==> src/rtl/a2d_rr_intf_if.sv <==
// rtl/a2d_rr_intf_if.sv - 4-wire SPI link between the round-robin A2D block and the ADC128S
interface a2d_rr_intf_if;
   logic MISO;
   logic SS_n;
   logic SCLK;
   logic MOSI;

   modport master (input MISO, output SS_n, output SCLK, output MOSI);
   modport slave  (output MISO, input SS_n, input SCLK, input MOSI);
endinterface

==> src/rtl/a2d_rr_intf.sv <==
// rtl/a2d_rr_intf.sv - round-robin ADC128S sampler (batt, curr, brake, torque) with built-in SPI master
module a2d_rr_intf #(
   parameter bit FAST_SIM = 1'b1
) (
   input  logic          clk,
   input  logic          rst_n,
   a2d_rr_intf_if.master spi,
   output logic [11:0]   batt,
   output logic [11:0]   curr,
   output logic [11:0]   brake,
   output logic [11:0]   torque,
   output logic          cnv_cmplt
);

   typedef enum logic [1:0] {IDLE, CMD, PAUSE, READ} state_t;

   state_t      state;
   state_t      state_nxt;
   logic [13:0] intv_cnt;
   logic        req;
   logic [1:0]  ptr;
   logic [2:0]  chnl;
   logic        upd;

   logic        spi_start;
   logic [15:0] spi_tx;
   logic        spi_done;
   logic        active;
   logic [4:0]  sclk_div;
   logic [4:0]  smpl_cnt;
   logic [15:0] tx_shft;
   logic [11:0] rx_shft;

   always_ff @(posedge clk or negedge rst_n) begin
      if (!rst_n) intv_cnt <= '0;
      else        intv_cnt <= intv_cnt + 14'd1;
   end

   assign req = FAST_SIM ? (&intv_cnt[9:0]) : (&intv_cnt);

   // Pointer order maps onto the sparse ADC channel set 0, 1, 3, 4.
   always_comb begin
      chnl = 3'd0;
      case (ptr)
         2'd0:    chnl = 3'd0;
         2'd1:    chnl = 3'd1;
         2'd2:    chnl = 3'd3;
         default: chnl = 3'd4;
      endcase
   end

   // The frame closes as the 17th fall slot (sclk_div 11111) begins: SS_n is high
   // in that clk, which doubles as the PAUSE clk between the two frames.
   assign spi_done = active && (smpl_cnt == 5'd16) && (sclk_div == 5'b11110);

   always_ff @(posedge clk or negedge rst_n) begin
      if (!rst_n) begin
         active   <= 1'b0;
         sclk_div <= '0;
         smpl_cnt <= '0;
         tx_shft  <= '0;
         rx_shft  <= '0;
      end else if (spi_start) begin
         active   <= 1'b1;
         sclk_div <= 5'b10111;
         smpl_cnt <= '0;
         tx_shft  <= spi_tx;
      end else if (active) begin
         sclk_div <= sclk_div + 5'd1;
         if (spi_done) begin
            active <= 1'b0;
         end else begin
            if (sclk_div == 5'b01111) begin
               rx_shft  <= {rx_shft[10:0], spi.MISO};
               smpl_cnt <= smpl_cnt + 5'd1;
            end
            // No shift on the first fall: tx[15] must survive until the first rise.
            if ((sclk_div == 5'b11111) && (smpl_cnt != 5'd0))
               tx_shft <= {tx_shft[14:0], 1'b0};
         end
      end
   end

   assign spi.SS_n = ~active;
   assign spi.SCLK = active ? sclk_div[4] : 1'b1;
   assign spi.MOSI = active & tx_shft[15];

   always_ff @(posedge clk or negedge rst_n) begin
      if (!rst_n) state <= IDLE;
      else        state <= state_nxt;
   end

   always_comb begin
      state_nxt = state;
      spi_start = 1'b0;
      spi_tx    = 16'h0000;
      upd       = 1'b0;
      case (state)
         IDLE: begin
            if (req) begin
               spi_start = 1'b1;
               spi_tx    = {2'b00, chnl, 11'h000};
               state_nxt = CMD;
            end
         end
         CMD: begin
            if (spi_done) state_nxt = PAUSE;
         end
         PAUSE: begin
            spi_start = 1'b1;
            state_nxt = READ;
         end
         READ: begin
            if (spi_done) begin
               upd       = 1'b1;
               state_nxt = IDLE;
            end
         end
         default: state_nxt = IDLE;
      endcase
   end

   always_ff @(posedge clk or negedge rst_n) begin
      if (!rst_n) begin
         batt      <= '0;
         curr      <= '0;
         brake     <= '0;
         torque    <= '0;
         cnv_cmplt <= 1'b0;
         ptr       <= '0;
      end else begin
         cnv_cmplt <= upd;
         if (upd) begin
            case (ptr)
               2'd0:    batt   <= rx_shft;
               2'd1:    curr   <= rx_shft;
               2'd2:    brake  <= rx_shft;
               default: torque <= rx_shft;
            endcase
            ptr <= ptr + 2'd1;
         end
      end
   end

endmodule

==> src/flat_wrapper.sv <==
// flat-port wrapper written by rule: the top's interface ports become plain ports
module a2d_rr_intf_flat 
#(
   parameter bit FAST_SIM = 1'b1
)
  (clk, rst_n, batt, curr, brake, torque, cnv_cmplt, spi_MISO, spi_SS_n, spi_SCLK, spi_MOSI);
  a2d_rr_intf_if spi_i ();
  input  logic clk;
  input  logic rst_n;
  output logic [11:0] batt;
  output logic [11:0] curr;
  output logic [11:0] brake;
  output logic [11:0] torque;
  output logic cnv_cmplt;
  input wire logic [$bits(spi_i.MISO)-1:0] spi_MISO;
  output wire logic [$bits(spi_i.SS_n)-1:0] spi_SS_n;
  output wire logic [$bits(spi_i.SCLK)-1:0] spi_SCLK;
  output wire logic [$bits(spi_i.MOSI)-1:0] spi_MOSI;
  assign spi_i.MISO = spi_MISO;
  assign spi_SS_n = spi_i.SS_n;
  assign spi_SCLK = spi_i.SCLK;
  assign spi_MOSI = spi_i.MOSI;
  a2d_rr_intf #(.FAST_SIM(FAST_SIM)) u_core (.clk(clk), .rst_n(rst_n), .spi(spi_i), .batt(batt), .curr(curr), .brake(brake), .torque(torque), .cnv_cmplt(cnv_cmplt));
endmodule
==> config.mk <==
export PLATFORM = asap7
export DESIGN_NAME = a2d_rr_intf_flat
export DESIGN_NICKNAME = d
export VERILOG_FILES = /design/src/rtl/a2d_rr_intf_if.sv /design/src/rtl/a2d_rr_intf.sv /design/src/flat_wrapper.sv
export SDC_FILE = /design/constraint.sdc
export NUM_CORES = 1
export LEC_CHECK = 0
export BUFFER_PORTS_ARGS = -buffer_cell BUFx4_ASAP7_75t_R
export CAP_MARGIN = 20
export CORE_ASPECT_RATIO = 1.1
export CORE_UTILIZATION = 45
export CORNER = TC
export CTS_BUF_LIST = BUFx2_ASAP7_75t_R BUFx4_ASAP7_75t_R BUFx8_ASAP7_75t_R
export CTS_CLUSTER_SIZE = 14
export DETAILED_ROUTE_END_ITERATION = 16
export HOLD_SLACK_MARGIN = 3.0
export PLACE_DENSITY = 0.65
export RECOVER_POWER = 50
export SYNTH_ARGS = -nofsm -noshare
export SYNTH_HDL_FRONTEND = slang
export SYNTH_SLANG_ARGS = --single-unit
==> constraint.sdc <==
# times in ps, capacitances in fF
create_clock -name clk -period 430 [get_ports clk]
set_input_delay 86 -clock clk [delete_from_list [all_inputs] [get_ports clk]]
set_output_delay 86 -clock clk [all_outputs]
set_load 5 [all_outputs]
==> results of run 1 <==
==> worst min-delay path by stage <==
stage / end / cells past startpoint / start / slack (ps)
floorplan: u_core.tx_shft[12]$_DFFE_PN0P_ / 1 / u_core.tx_shft[12]$_DFFE_PN0P_ / 55
global placement: u_core.tx_shft[12]$_DFFE_PN0P_ / 1 / u_core.tx_shft[12]$_DFFE_PN0P_ / 57
detailed placement: u_core.tx_shft[12]$_DFFE_PN0P_ / 1 / u_core.tx_shft[12]$_DFFE_PN0P_ / 57
CTS: u_core.rx_shft[0]$_DFFE_PN0P_ / 3 / spi_MISO / 56
global route: u_core.rx_shft[0]$_DFFE_PN0P_ / 3 / spi_MISO / 52
finish: u_core.tx_shft[12]$_DFFE_PN0P_ / 1 / u_core.tx_shft[12]$_DFFE_PN0P_ / 57
==> critical path, cell delays in order, from the launching register on <==
cell                     delay (ps)
DFFASRHQNx1_ASAP7_75t_R          76
OR5x1_ASAP7_75t_R                52
OR5x1_ASAP7_75t_R                74
NOR2x1_ASAP7_75t_R               42
AND3x1_ASAP7_75t_R               79
AOI21x1_ASAP7_75t_R              21
==> placed cells by master (no fill, tap or decap), drive strengths merged, types with 2 or more instances in the layout <==
cell type	n
AND2	51
AND3	18
AO21	7
AOI21	55
AOI22	2
BUF	71
DFFASRHQN	91
INV	65
NAND2	16
NOR2	5
OA21	7
OA211	2
OAI21	5
OR2	5
OR3	11
OR4	8
OR5	4
TIEHI	91
XNOR2	3
XOR2	11
==> area by class of cell <==
type,instances,share of cell area
clock buffers,14,0.0184
clock inverters,2,0.00175
inverters,63,0.0366
multi-input cells,213,0.320
flip-flops and latches,91,0.459
well taps,92,0.0357
tie cells,91,0.0529
repair buffers,57,0.0762
==> cells by family after synthesis <==
| group | count (synthesis) | share of synthesized area |
|---|---|---|
| xor+xnor | 14 | 0.0349 |
| other cells | 1 | 0.000679 |
| simple gates | 119 | 0.197 |
| buf+inv | 92 | 0.0906 |
| flops | 91 | 0.536 |
| compound gates | 80 | 0.141 |
==> flip-flops by register name, indices dropped and copies added, names as in the netlist <==
signal and cells:
u_core.brake 12, u_core.active 1, u_core.intv_cnt 10, u_core.torque 12, u_core.state 2, u_core.curr 12, u_core.ptr 2, u_core.sclk_div 5
u_core.tx_shft 5, u_core.smpl_cnt 5, u_core.batt 12, u_core.rx_shft 12, u_core.cnv_cmplt 1
==> power by group through the flow <==
stage	registers, uW	logic (uW)	clock network [uW]
6_report	136	10.9	135
5_1_grt	136	12.1	146
3_5_place_dp	141	10.9	0
3_3_place_gp	141	10.9	0
4_1_cts	136	10.9	137
2_1_floorplan	141	5.64	0
==> stage by stage <==
| stage | total power [uW] | hold slack, ps | area [um^2] | setup slack, ps | instances |
|---|---|---|---|---|---|
| after floorplan | 146 | 55.1 | 68.3 | 65.4 | 487 |
| after global placement | 152 | 56.5 | 73.7 | 80.3 | 607 |
| after detailed placement | 152 | 57.5 | 73.7 | 76.8 | 607 |
| after CTS | 284 | 56.1 | 75.2 | 74.6 | 623 |
| after global routing | 294 | 51.6 | 75.2 | 60.2 | 623 |
| final | 282 | 56.5 | 75.2 | 72.1 | 623 |
==> layer usage <==
metal,share of wire,wire length (um)
M2,0.39,424
M4,0.071,78
M6,0,0
M5,0.030,33
M3,0.51,562
M7,0,0
==> metrics.txt, run 1 <==
# TYPE chip_impl_metric gauge
chip_impl_metric{name="num-nets-final",unit=""} 529
chip_impl_info{name="worst_reg2reg_startpoint",value="u_core.sclk_div[3]$_DFFE_PN0P_"} 1
chip_impl_metric{name="cp.required",unit="ps"} 487
chip_impl_metric{name="cts.clk_slew.worst_paths",unit="ps"} 25
chip_impl_metric{name="setup_violations",unit=""} 0
chip_impl_metric{name="critPathArrivalTime",unit="ps"} 415
chip_impl_metric{name="leftover_overflow_at_the_end_of_global_routing",unit=""} 0
chip_impl_metric{name="reg2regPathDepth",unit=""} 5
chip_impl_info{name="crit_start",value="u_core.sclk_div[3]$_DFFE_PN0P_"} 1
chip_impl_metric{name="max_cap_violations",unit=""} 0
chip_impl_metric{name="synth-seq-area-share",unit=""} 0.536
chip_impl_info{name="timing.hold.worst.class",value="reg -> reg"} 1
chip_impl_metric{name="synth-seq-cells",unit=""} 91
chip_impl_metric{name="postRouteWirelength",unit="um"} 1100
chip_impl_metric{name="cts.sink_count",unit=""} 91
chip_impl_metric{name="synthArstFlopShare",unit=""} 1.00
chip_impl_metric{name="average_cell_area_after_synthesis",unit="um^2"} 0.162
chip_impl_metric{name="placement.io_buffers",unit=""} 54
chip_impl_metric{name="report.final.slew_viol_count",unit=""} 92
chip_impl_metric{name="flow.area_growth_from_synthesis",unit="%"} 16.8
chip_impl_metric{name="postCtsSetupBuffers",unit=""} 0
chip_impl_info{name="setup.worst_path.start_class",value="register"} 1
chip_impl_metric{name="netSwitchingFraction",unit=""} 0.317
chip_impl_metric{name="cts.path.max_buffers",unit=""} 2
chip_impl_metric{name="power.share.sequential",unit=""} 0.482
chip_impl_metric{name="total_leakage_power",unit="uW"} 0.0650
chip_impl_info{name="crit-reg2reg-capture",value="u_core.torque[2]$_DFFE_PN0P_"} 1
chip_impl_metric{name="via_to_cell_ratio",unit=""} 6.17
chip_impl_metric{name="core.rowCount",unit=""} 46
chip_impl_metric{name="n_antenna_cell",unit=""} 0
chip_impl_metric{name="globalRouteTotalUtil",unit=""} 0.0730
chip_impl_metric{name="synth_cell_types",unit=""} 28
chip_impl_metric{name="clock.fmax",unit="MHz"} 2790
chip_impl_info{name="dominantRegCellSynth",value="DFFASRHQNx1_ASAP7_75t_R"} 1
chip_impl_metric{name="synth.cell_area",unit="um^2"} 64.4
chip_impl_info{name="crit_path_end_kind",value="register"} 1
chip_impl_metric{name="clock_insertion_delay_at_the_later_pin_of_the_skew_report",unit="ps"} 65
chip_impl_metric{name="drive_above_1_share",unit=""} 0.299
chip_impl_metric{name="finalClockSkew",unit="ps"} 4.61
chip_impl_info{name="synthTopCellsByCount",value="91 x DFFASRHQNx1_ASAP7_75t_R, 63 x INVx1_ASAP7_75t_R, 55 x AOI21x1_ASAP7_75t_R"} 1
chip_impl_info{name="root_buffer",value="BUFx4_ASAP7_75t_R"} 1
chip_impl_metric{name="post-route-period-util",unit=""} 0.832
chip_impl_metric{name="max-slew-margin-rel",unit=""} -0.243
chip_impl_metric{name="use_m3",unit=""} 0.147
chip_impl_metric{name="initial_utilization",unit=""} 0.457
chip_impl_metric{name="synth-warning-count",unit=""} 1
chip_impl_metric{name="global_route.usage.m4",unit=""} 0.0250
chip_impl_info{name="grt_busiest_layer",value="M2"} 1
chip_impl_metric{name="post_synth_inst_count",unit=""} 397
chip_impl_metric{name="first_pass_iters",unit=""} 4
chip_impl_metric{name="via_count_of_the_first_global_routing_pass",unit=""} 3577
chip_impl_info{name="synth.top_cells.by_area",value="DFFASRHQNx1_ASAP7_75t_R 54%, AOI21x1_ASAP7_75t_R 10%, AND2x4_ASAP7_75t_R 7.2%"} 1
chip_impl_info{name="failed_checks",value="max-slew violations"} 1
chip_impl_metric{name="critPathMaxFanout",unit=""} 11
chip_impl_metric{name="utilization",unit=""} 0.534
chip_impl_metric{name="tritoncts.num_buffers",unit=""} 9
chip_impl_info{name="critical_path_destination",value="u_core.torque[2]$_DFFE_PN0P_"} 1
chip_impl_metric{name="detailed_place_hpwl",unit="um"} 772
chip_impl_metric{name="yosys.area.top_type_share",unit=""} 0.536
chip_impl_metric{name="routed_wire_length_per_instance",unit="um"} 1.76
chip_impl_metric{name="m2_demand_to_capacity_share_in_global_routing",unit=""} 0.163
chip_impl_metric{name="clock_tree.htree_level_count",unit=""} 3
chip_impl_metric{name="routed-via-count",unit=""} 3846
chip_impl_metric{name="core_box_area",unit="um^2"} 141
chip_impl_metric{name="cell_internal_pwr",unit="uW"} 192
chip_impl_info{name="timing_worst_setup_path_type",value="reg -> reg"} 1
chip_impl_metric{name="comb_power_share",unit=""} 0.039
chip_impl_metric{name="die-area",unit="um^2"} 195
chip_impl_metric{name="die_x",unit="um"} 13.4
chip_impl_info{name="rsz0062_at_grt",value="false"} 1
chip_impl_metric{name="finalHoldViolations",unit=""} 0
chip_impl_metric{name="power.share.clock",unit=""} 0.479
chip_impl_metric{name="multi_input_area",unit="um^2"} 24.0
chip_impl_metric{name="transition_at_the_pin_with_the_smallest_max_transition_slack",unit="ps"} 398
chip_impl_metric{name="rrSetupSlack",unit="ps"} 72
chip_impl_metric{name="die_h",unit="um"} 14.5
chip_impl_metric{name="power_density",unit="nW/um^2"} 3750
chip_impl_metric{name="grt_max_degree",unit=""} 92
chip_impl_metric{name="num-fill-cells",unit=""} 731
chip_impl_metric{name="io_pins",unit=""} 55
chip_impl_metric{name="ff_latch_area",unit="um^2"} 34.5
chip_impl_info{name="status",value="finished with violations"} 1
chip_impl_metric{name="remaining_number_of_nets_flagged_by_the_antenna_check_after_routing",unit=""} 0
chip_impl_metric{name="totalNegativeSetupSlack",unit="ps"} 0
chip_impl_metric{name="ir_drop",unit="uV"} 1250
chip_impl_metric{name="post_cts_resized",unit=""} 0
chip_impl_metric{name="grt_first_pass_wirelength",unit="um"} 1810
chip_impl_metric{name="remaining_drc_errors",unit=""} 0
chip_impl_info{name="yosysTopAreaCell",value="DFFASRHQNx1_ASAP7_75t_R"} 1
chip_impl_info{name="cts_tree",value="built"} 1
chip_impl_metric{name="net-switching-power",unit="uW"} 89.6
chip_impl_metric{name="min_period",unit="ps"} 358
chip_impl_metric{name="cts-hold-fix-buffers",unit=""} 0
chip_impl_metric{name="dr.first_iter.drc_count",unit=""} 125
chip_impl_info{name="post-synth-top-count-cell",value="DFFASRHQNx1_ASAP7_75t_R"} 1
chip_impl_metric{name="finalWeightedCongestion",unit=""} 0.524
Power figures use the tool's default switching activity.
==> run 2: changes to the inputs <==
--- a/config.mk
+++ b/config.mk
@@ -14,7 +14,7 @@
 export CTS_CLUSTER_SIZE = 14
 export DETAILED_ROUTE_END_ITERATION = 16
 export HOLD_SLACK_MARGIN = 3.0
-export PLACE_DENSITY = 0.65
+export PLACE_DENSITY = 0.67
 export RECOVER_POWER = 50
 export SYNTH_ARGS = -nofsm -noshare
 export SYNTH_HDL_FRONTEND = slang
==> constraint.sdc (replaced) <==
# times in ps, capacitances in fF
create_clock -name clk -period 300 [get_ports clk]
set_input_delay 60 -clock clk [delete_from_list [all_inputs] [get_ports clk]]
set_output_delay 60 -clock clk [all_outputs]
set_load 5 [all_outputs]
==> run 2 against run 1 <==
Compared with the run above: the run ends with negative setup slack unresolved; routed wire length grew 9.4%; utilization is 3.5 points higher; final area up 6.6%; clock power increased by 48%; sequential power grew 43%; non-clock buffer count increased by 41; count of clock-buffer cells in the layout is the same; first-iteration DRC count shrank 42%; final cell count grew 6.9%; largest power group is now clock; sequential share of layout area decreased by 2.9 points.
==> metrics.txt, run 2 (synthesis results as in run 1) <==
# TYPE chip_impl_metric gauge
chip_impl_metric{name="detailed_place_hpwl",unit="um"} 845
chip_impl_metric{name="cts.path.max_buffers",unit=""} 2
chip_impl_info{name="crit_path_end_kind",value="register"} 1
chip_impl_metric{name="max_cap_violations",unit=""} 0
chip_impl_metric{name="max-slew-margin-rel",unit=""} 0.399
chip_impl_metric{name="finalWeightedCongestion",unit=""} 0.529
chip_impl_metric{name="postRouteWirelength",unit="um"} 1200
chip_impl_metric{name="flow.area_growth_from_synthesis",unit="%"} 24.5
chip_impl_metric{name="power.share.sequential",unit=""} 0.474
chip_impl_metric{name="totalNegativeSetupSlack",unit="ps"} -267
chip_impl_info{name="rsz0062_at_grt",value="true"} 1
chip_impl_metric{name="cell_internal_pwr",unit="uW"} 284
chip_impl_info{name="cpLargestDelayFamily",value="simple AND/OR/NAND/NOR gates"} 1
chip_impl_metric{name="setup_violations",unit=""} 47
chip_impl_info{name="failed_checks",value="negative setup slack"} 1
chip_impl_metric{name="place_worst_setup_slack",unit="ps"} -20.9
chip_impl_metric{name="n_antenna_cell",unit=""} 0
chip_impl_metric{name="die_x",unit="um"} 13.4
chip_impl_metric{name="remaining_number_of_nets_flagged_by_the_antenna_check_after_routing",unit=""} 0
chip_impl_metric{name="routed_wire_length_per_instance",unit="um"} 1.80
chip_impl_info{name="worst_path_max_delay_cell",value="DFFASRHQNx1_ASAP7_75t_R"} 1
chip_impl_metric{name="cts-hold-fix-buffers",unit=""} 0
chip_impl_metric{name="clock.fmax",unit="MHz"} 3220
chip_impl_metric{name="num-fill-cells",unit=""} 728
chip_impl_info{name="cts_tree",value="built"} 1
chip_impl_metric{name="multi_input_area",unit="um^2"} 24.8
chip_impl_metric{name="min_period",unit="ps"} 311
chip_impl_metric{name="post-route-period-util",unit=""} 1.04
chip_impl_metric{name="num-nets-final",unit=""} 572
chip_impl_info{name="timing.hold.worst.class",value="in -> async"} 1
chip_impl_metric{name="power.share.clock",unit=""} 0.486
chip_impl_metric{name="critPathArrivalTime",unit="ps"} 357
chip_impl_info{name="status",value="finished with violations"} 1
chip_impl_metric{name="drive_above_1_share",unit=""} 0.357
chip_impl_metric{name="cp.required",unit="ps"} 346
chip_impl_metric{name="cts.clk_slew.worst_paths",unit="ps"} 26
chip_impl_metric{name="worst_path_largest_cell_delay",unit="ps"} 64
chip_impl_metric{name="finalClockSkew",unit="ps"} 4.71
chip_impl_metric{name="placement.io_buffers",unit=""} 54
chip_impl_metric{name="die_h",unit="um"} 14.5
chip_impl_metric{name="dr.first_iter.drc_count",unit=""} 73
chip_impl_metric{name="design_power_total",unit="uW"} 412
chip_impl_metric{name="clock_insertion_delay_at_the_later_pin_of_the_skew_report",unit="ps"} 65
chip_impl_metric{name="initial_utilization",unit=""} 0.457
chip_impl_metric{name="finalHoldViolations",unit=""} 0
chip_impl_metric{name="tritoncts.num_buffers",unit=""} 9
chip_impl_metric{name="leftover_overflow_at_the_end_of_global_routing",unit=""} 0
chip_impl_info{name="timing_worst_setup_path_type",value="reg -> reg"} 1
chip_impl_metric{name="core_box_area",unit="um^2"} 141
chip_impl_metric{name="comb_power_share",unit=""} 0.040
chip_impl_metric{name="transition_at_the_pin_with_the_smallest_max_transition_slack",unit="ps"} 192
chip_impl_metric{name="ir_drop",unit="uV"} 1860
chip_impl_metric{name="total_leakage_power",unit="uW"} 0.0768
chip_impl_metric{name="grt_first_pass_wirelength",unit="um"} 1870
chip_impl_metric{name="clock_tree.htree_level_count",unit=""} 3
chip_impl_metric{name="netSwitchingFraction",unit=""} 0.311
chip_impl_metric{name="power_density",unit="nW/um^2"} 5130
chip_impl_metric{name="ff_latch_area",unit="um^2"} 34.5
chip_impl_metric{name="net-switching-power",unit="uW"} 128
chip_impl_metric{name="globalRouteTotalUtil",unit=""} 0.0771
chip_impl_metric{name="worstPathBufferInverterCount",unit=""} 1
chip_impl_info{name="crit_path_cell_chain",value="OR5x1 > OR5x2 > OR4x2 > BUFx6f > AND2x2 > AOI21x1"} 1
chip_impl_metric{name="remaining_drc_errors",unit=""} 0
chip_impl_metric{name="routed-via-count",unit=""} 4063
chip_impl_metric{name="cts.sink_count",unit=""} 91
chip_impl_info{name="layout_common_cells",value="91 x DFFASRHQNx1_ASAP7_75t_R, 91 x TIEHIx1_ASAP7_75t_R, 63 x INVx1_ASAP7_75t_R"} 1
chip_impl_metric{name="critPathMaxFanout",unit=""} 12
chip_impl_metric{name="via_count_of_the_first_global_routing_pass",unit=""} 3739
chip_impl_metric{name="finalWorstSetupSlack",unit="ps"} -11.0
chip_impl_metric{name="io_pins",unit=""} 55
chip_impl_metric{name="first_pass_iters",unit=""} 2
chip_impl_metric{name="via_to_cell_ratio",unit=""} 6.10
chip_impl_metric{name="die-area",unit="um^2"} 195
chip_impl_info{name="setup.worst_path.start_class",value="register"} 1
chip_impl_info{name="root_buffer",value="BUFx4_ASAP7_75t_R"} 1
chip_impl_metric{name="grt_max_degree",unit=""} 44
chip_impl_metric{name="report.final.slew_viol_count",unit=""} 0
chip_impl_metric{name="core.rowCount",unit=""} 46
[run 2: changes by cell type in the layout (fill, tap and decap cells not counted), sizes merged]
| cell | previous run | this run |
|---|---|---|
| BUF | 71 | 112 |
| OR4 | 8 | 10 |
[run 2: area by class of cell]
type                       instances  area share
clock inverter                     2     0.00145
timing repair buffer              98       0.123
tap                               92      0.0335
inverter                          63      0.0344
multi-input combinational        215       0.310
sequential                        91       0.430
tie                               91      0.0496
clock buffer                      14      0.0185
[run 2: metal layers]
metal / track usage / wire length [um] / vias to the layer above
M4: 0.0181 / 89 / 41
M2: 0.170 / 441 / 2307
M7: 0 / 0 / -
M1: - / - / 1505
M5: 0.0257 / 32 / 0
M6: 0 / 0 / 0
M3: 0.162 / 636 / 210
[run 2: stage by stage]
step | instance area [um^2] | instances | hold slack [ps] | util
3_5_place_dp | 77.2 | 639 | 60.5 | 0.548
2_1_floorplan | 68.6 | 487 | 38.8 | -
6_report | 80.2 | 666 | 27.3 | 0.569
3_3_place_gp | 77.2 | 639 | 57.0 | 0.548
4_1_cts | 79.2 | 658 | 12.0 | 0.563
5_1_grt | 80.2 | 666 | 29.8 | 0.569
[run 2: worst paths after layout]
| kind | endpoint | slack (ps) | cells past startpoint | startpoint |
|---|---|---|---|---|
| hold reg to reg | u_core.tx_shft[13]$_DFFE_PN0P_ | 61 | 1 | u_core.tx_shft[13]$_DFFE_PN0P_ |
| max in group asynchronous | u_core.tx_shft[12]$_DFFE_PN0P_ | 125 | 2 | rst_n |
| hold / removal | u_core.batt[8]$_DFFE_PN0P_ | 27 | 1 | rst_n |
| setup reg to reg | u_core.torque[2]$_DFFE_PN0P_ | -11 | 6 | u_core.sclk_div[3]$_DFFE_PN0P_ |
| min in group clk | u_core.rx_shft[0]$_DFFE_PN0P_ | 33 | 3 | spi_MISO |
| setup / recovery | u_core.torque[2]$_DFFE_PN0P_ | -11 | 6 | u_core.sclk_div[3]$_DFFE_PN0P_ |
[run 2: timing repair]
item	4_1_cts	5_1_grt
setup buffers	1	6
pin swaps	4	5
endpoints found under the setup margin	47	61
resized for setup	3	11
gates cloned	2	2
[run 2: power by group through the flow]
stage                     Sequential, uW  Combinational, uW  Clock, uW
after floorplan                      202               8.07          0
final                                195               16.4        200
after global routing                 195               18.0        216
after CTS                            195               16.9        203
after global placement               202               16.7          0
after detailed placement             202               16.9          0
==> run 3: changes to the inputs <==
--- a/config.mk
+++ b/config.mk
@@ -16,6 +16,7 @@
 export HOLD_SLACK_MARGIN = 3.0
 export PLACE_DENSITY = 0.67
 export RECOVER_POWER = 50
+export REMOVE_ABC_BUFFERS = 1
 export SYNTH_ARGS = -nofsm -noshare
 export SYNTH_HDL_FRONTEND = slang
 export SYNTH_SLANG_ARGS = --single-unit
==> run 3 against run 2 <==
Compared with the run above: the flow still finishes with violations (negative setup slack); clock power decreased by 5%; worst setup slack improved by 4.2 ps; hold slack improved by 5.1 ps; via count decreased by 0.66%; sequential power about the same; fmax increased by 1.4%; routed wire length decreased by 3.9%; sequential share of layout area decreased by 0.30 points; count of clock-buffer cells in the layout decreased by 4; final area increased by 0.71%; critical path depth unchanged; critical endpoint is now u_core.batt[6]$_DFFE_PN0P_; largest power group is now registers.
==> metrics.txt, run 3 (synthesis results as in run 1) <==
# TYPE chip_impl_metric gauge
chip_impl_info{name="status",value="finished with violations"} 1
chip_impl_info{name="failed_checks",value="negative setup slack"} 1
chip_impl_metric{name="via_to_cell_ratio",unit=""} 6.02
chip_impl_info{name="setup.worst_path.start_class",value="register"} 1
chip_impl_info{name="layout_common_cells",value="91 x DFFASRHQNx1_ASAP7_75t_R, 91 x TIEHIx1_ASAP7_75t_R, 63 x INVx1_ASAP7_75t_R"} 1
chip_impl_metric{name="total_leakage_power",unit="uW"} 0.0792
chip_impl_metric{name="grt_first_pass_wirelength",unit="um"} 1900
chip_impl_metric{name="fin_hold_ws",unit="ps"} 32.3
chip_impl_metric{name="finalWeightedCongestion",unit=""} 0.527
chip_impl_metric{name="max-slew-margin-rel",unit=""} 0.307
chip_impl_metric{name="die_x",unit="um"} 13.4
chip_impl_metric{name="num-fill-cells",unit=""} 727
chip_impl_metric{name="core.rowCount",unit=""} 46
chip_impl_metric{name="globalRouteTotalUtil",unit=""} 0.0756
chip_impl_metric{name="tritoncts.num_buffers",unit=""} 9
chip_impl_metric{name="multi_input_area",unit="um^2"} 24.7
chip_impl_metric{name="die_h",unit="um"} 14.5
chip_impl_metric{name="finalClockSkew",unit="ps"} 4.26
chip_impl_metric{name="placement.io_buffers",unit=""} 54
chip_impl_info{name="root_buffer",value="BUFx4_ASAP7_75t_R"} 1
chip_impl_metric{name="routed_wire_length_per_instance",unit="um"} 1.72
chip_impl_metric{name="critPathMaxFanout",unit=""} 6
chip_impl_metric{name="power_density",unit="nW/um^2"} 4980
chip_impl_metric{name="remaining_drc_errors",unit=""} 0
chip_impl_metric{name="routed-via-count",unit=""} 4036
chip_impl_metric{name="io_pins",unit=""} 55
chip_impl_metric{name="clock_tree.htree_level_count",unit=""} 3
chip_impl_metric{name="stdcell_area",unit="um^2"} 80.7
chip_impl_metric{name="cts.clk_slew.worst_paths",unit="ps"} 27
chip_impl_metric{name="via_count_of_the_first_global_routing_pass",unit=""} 3858
chip_impl_metric{name="detailed_place_hpwl",unit="um"} 831
chip_impl_metric{name="n_antenna_cell",unit=""} 0
chip_impl_metric{name="finalWorstSetupSlack",unit="ps"} -6.75
chip_impl_info{name="cts_tree",value="built"} 1
chip_impl_metric{name="detailed_place.area",unit="um^2"} 77.8
chip_impl_info{name="timing_worst_setup_path_type",value="reg -> reg"} 1
chip_impl_metric{name="finalHoldViolations",unit=""} 0
chip_impl_metric{name="clock.fmax",unit="MHz"} 3260
chip_impl_metric{name="flow.area_growth_from_synthesis",unit="%"} 25.4
chip_impl_metric{name="totalNegativeSetupSlack",unit="ps"} -125
chip_impl_metric{name="dr.first_iter.drc_count",unit=""} 62
chip_impl_info{name="rsz0062_at_grt",value="true"} 1
chip_impl_metric{name="remaining_number_of_nets_flagged_by_the_antenna_check_after_routing",unit=""} 0
chip_impl_metric{name="initial_utilization",unit=""} 0.457
chip_impl_metric{name="postRouteWirelength",unit="um"} 1150
chip_impl_metric{name="critPathArrivalTime",unit="ps"} 353
chip_impl_metric{name="ir_drop",unit="uV"} 2660
chip_impl_metric{name="setup_violations",unit=""} 41
chip_impl_info{name="timing.hold.worst.class",value="in -> reg"} 1
chip_impl_metric{name="transition_at_the_pin_with_the_smallest_max_transition_slack",unit="ps"} 222
chip_impl_metric{name="post-route-period-util",unit=""} 1.02
chip_impl_metric{name="ff_latch_area",unit="um^2"} 34.5
chip_impl_metric{name="cp.required",unit="ps"} 346
chip_impl_metric{name="utilization",unit=""} 0.573
chip_impl_metric{name="grt_max_degree",unit=""} 52
chip_impl_metric{name="die-area",unit="um^2"} 195
chip_impl_metric{name="core_box_area",unit="um^2"} 141
chip_impl_metric{name="design_power_total",unit="uW"} 402
chip_impl_metric{name="cts-hold-fix-buffers",unit=""} 0
chip_impl_metric{name="report.final.slew_viol_count",unit=""} 0
chip_impl_metric{name="cts.path.max_buffers",unit=""} 2
chip_impl_metric{name="max_cap_violations",unit=""} 0
chip_impl_metric{name="clock_insertion_delay_at_the_later_pin_of_the_skew_report",unit="ps"} 64
chip_impl_metric{name="num-nets-final",unit=""} 576
chip_impl_metric{name="min_period",unit="ps"} 307
chip_impl_info{name="crit_path_end_kind",value="register"} 1
chip_impl_metric{name="cts.sink_count",unit=""} 91
chip_impl_metric{name="drive_above_1_share",unit=""} 0.362
chip_impl_metric{name="first_pass_iters",unit=""} 4
chip_impl_metric{name="leftover_overflow_at_the_end_of_global_routing",unit=""} 0
-- run 3: report_power, final --
| group | switching, uW | internal, uW |
|---|---|---|
| clock network | 124 | 66.6 |
| logic | 15.4 | 0.859 |
| registers | 0 | 195 |
| total | 140 | 262 |
-- run 3: worst paths after layout --
kind                                                 from                        endpoint  slack, ps  depth (start not counted)
min in group asynchronous                           rst_n     u_core.brake[8]$_DFFE_PN0P_         36                          1
setup reg to reg           u_core.sclk_div[3]$_DFFE_PN0P_      u_core.batt[6]$_DFFE_PN0P_         -7                          6
setup / recovery           u_core.sclk_div[3]$_DFFE_PN0P_      u_core.batt[6]$_DFFE_PN0P_         -7                          6
hold reg to reg            u_core.tx_shft[12]$_DFFE_PN0P_  u_core.tx_shft[12]$_DFFE_PN0P_         56                          1
max in group asynchronous                           rst_n  u_core.rx_shft[11]$_DFFE_PN0P_        113                          2
hold / removal                                   spi_MISO   u_core.rx_shft[0]$_DFFE_PN0P_         32                          3
-- run 3: layout make-up --
type,instances,area share
tap,92,0.0332
inverter,63,0.0341
timing repair buffer,104,0.132
tie,91,0.0493
multi-input combinational,213,0.306
sequential,91,0.427
clock inverter,6,0.00614
clock buffer,10,0.0123
-- run 3: per-layer routing --
layer / part of all wire / track usage / wire, um
M2: 0.38 / 0.169 / 434
M4: 0.070 / 0.0150 / 81
M5: 0.026 / 0.0248 / 30
M3: 0.53 / 0.159 / 608
M7: 0 / 0 / 0
M6: 0 / 0 / 0
-- run 3: worst max-delay path, cell delays in order (launching register included) --
cell	delay, ps
DFFASRHQNx1_ASAP7_75t_R	64
OR5x1_ASAP7_75t_R	49
OR5x1_ASAP7_75t_R	55
OR4x2_ASAP7_75t_R	57
BUFx4f_ASAP7_75t_R	29
AND2x4_ASAP7_75t_R	22
AOI21x1_ASAP7_75t_R	11
-- run 3: stage by stage --
stage | setup WS, ps | std cells
4_1_cts | -7.23 | 666
6_report | -6.75 | 670
3_3_place_gp | -19.3 | 646
2_1_floorplan | -69.5 | 458
5_1_grt | -14.3 | 670
3_5_place_dp | -24.6 | 646
-- run 3: repair_timing --
| item | in CTS | in global routing |
|---|---|---|
| cloned | 0 | 1 |
| setup endpoints to repair | 55 | 59 |
| pin swaps | 5 | 8 |
| setup buffers | 4 | 3 |
| gates resized for setup | 12 | 6 |
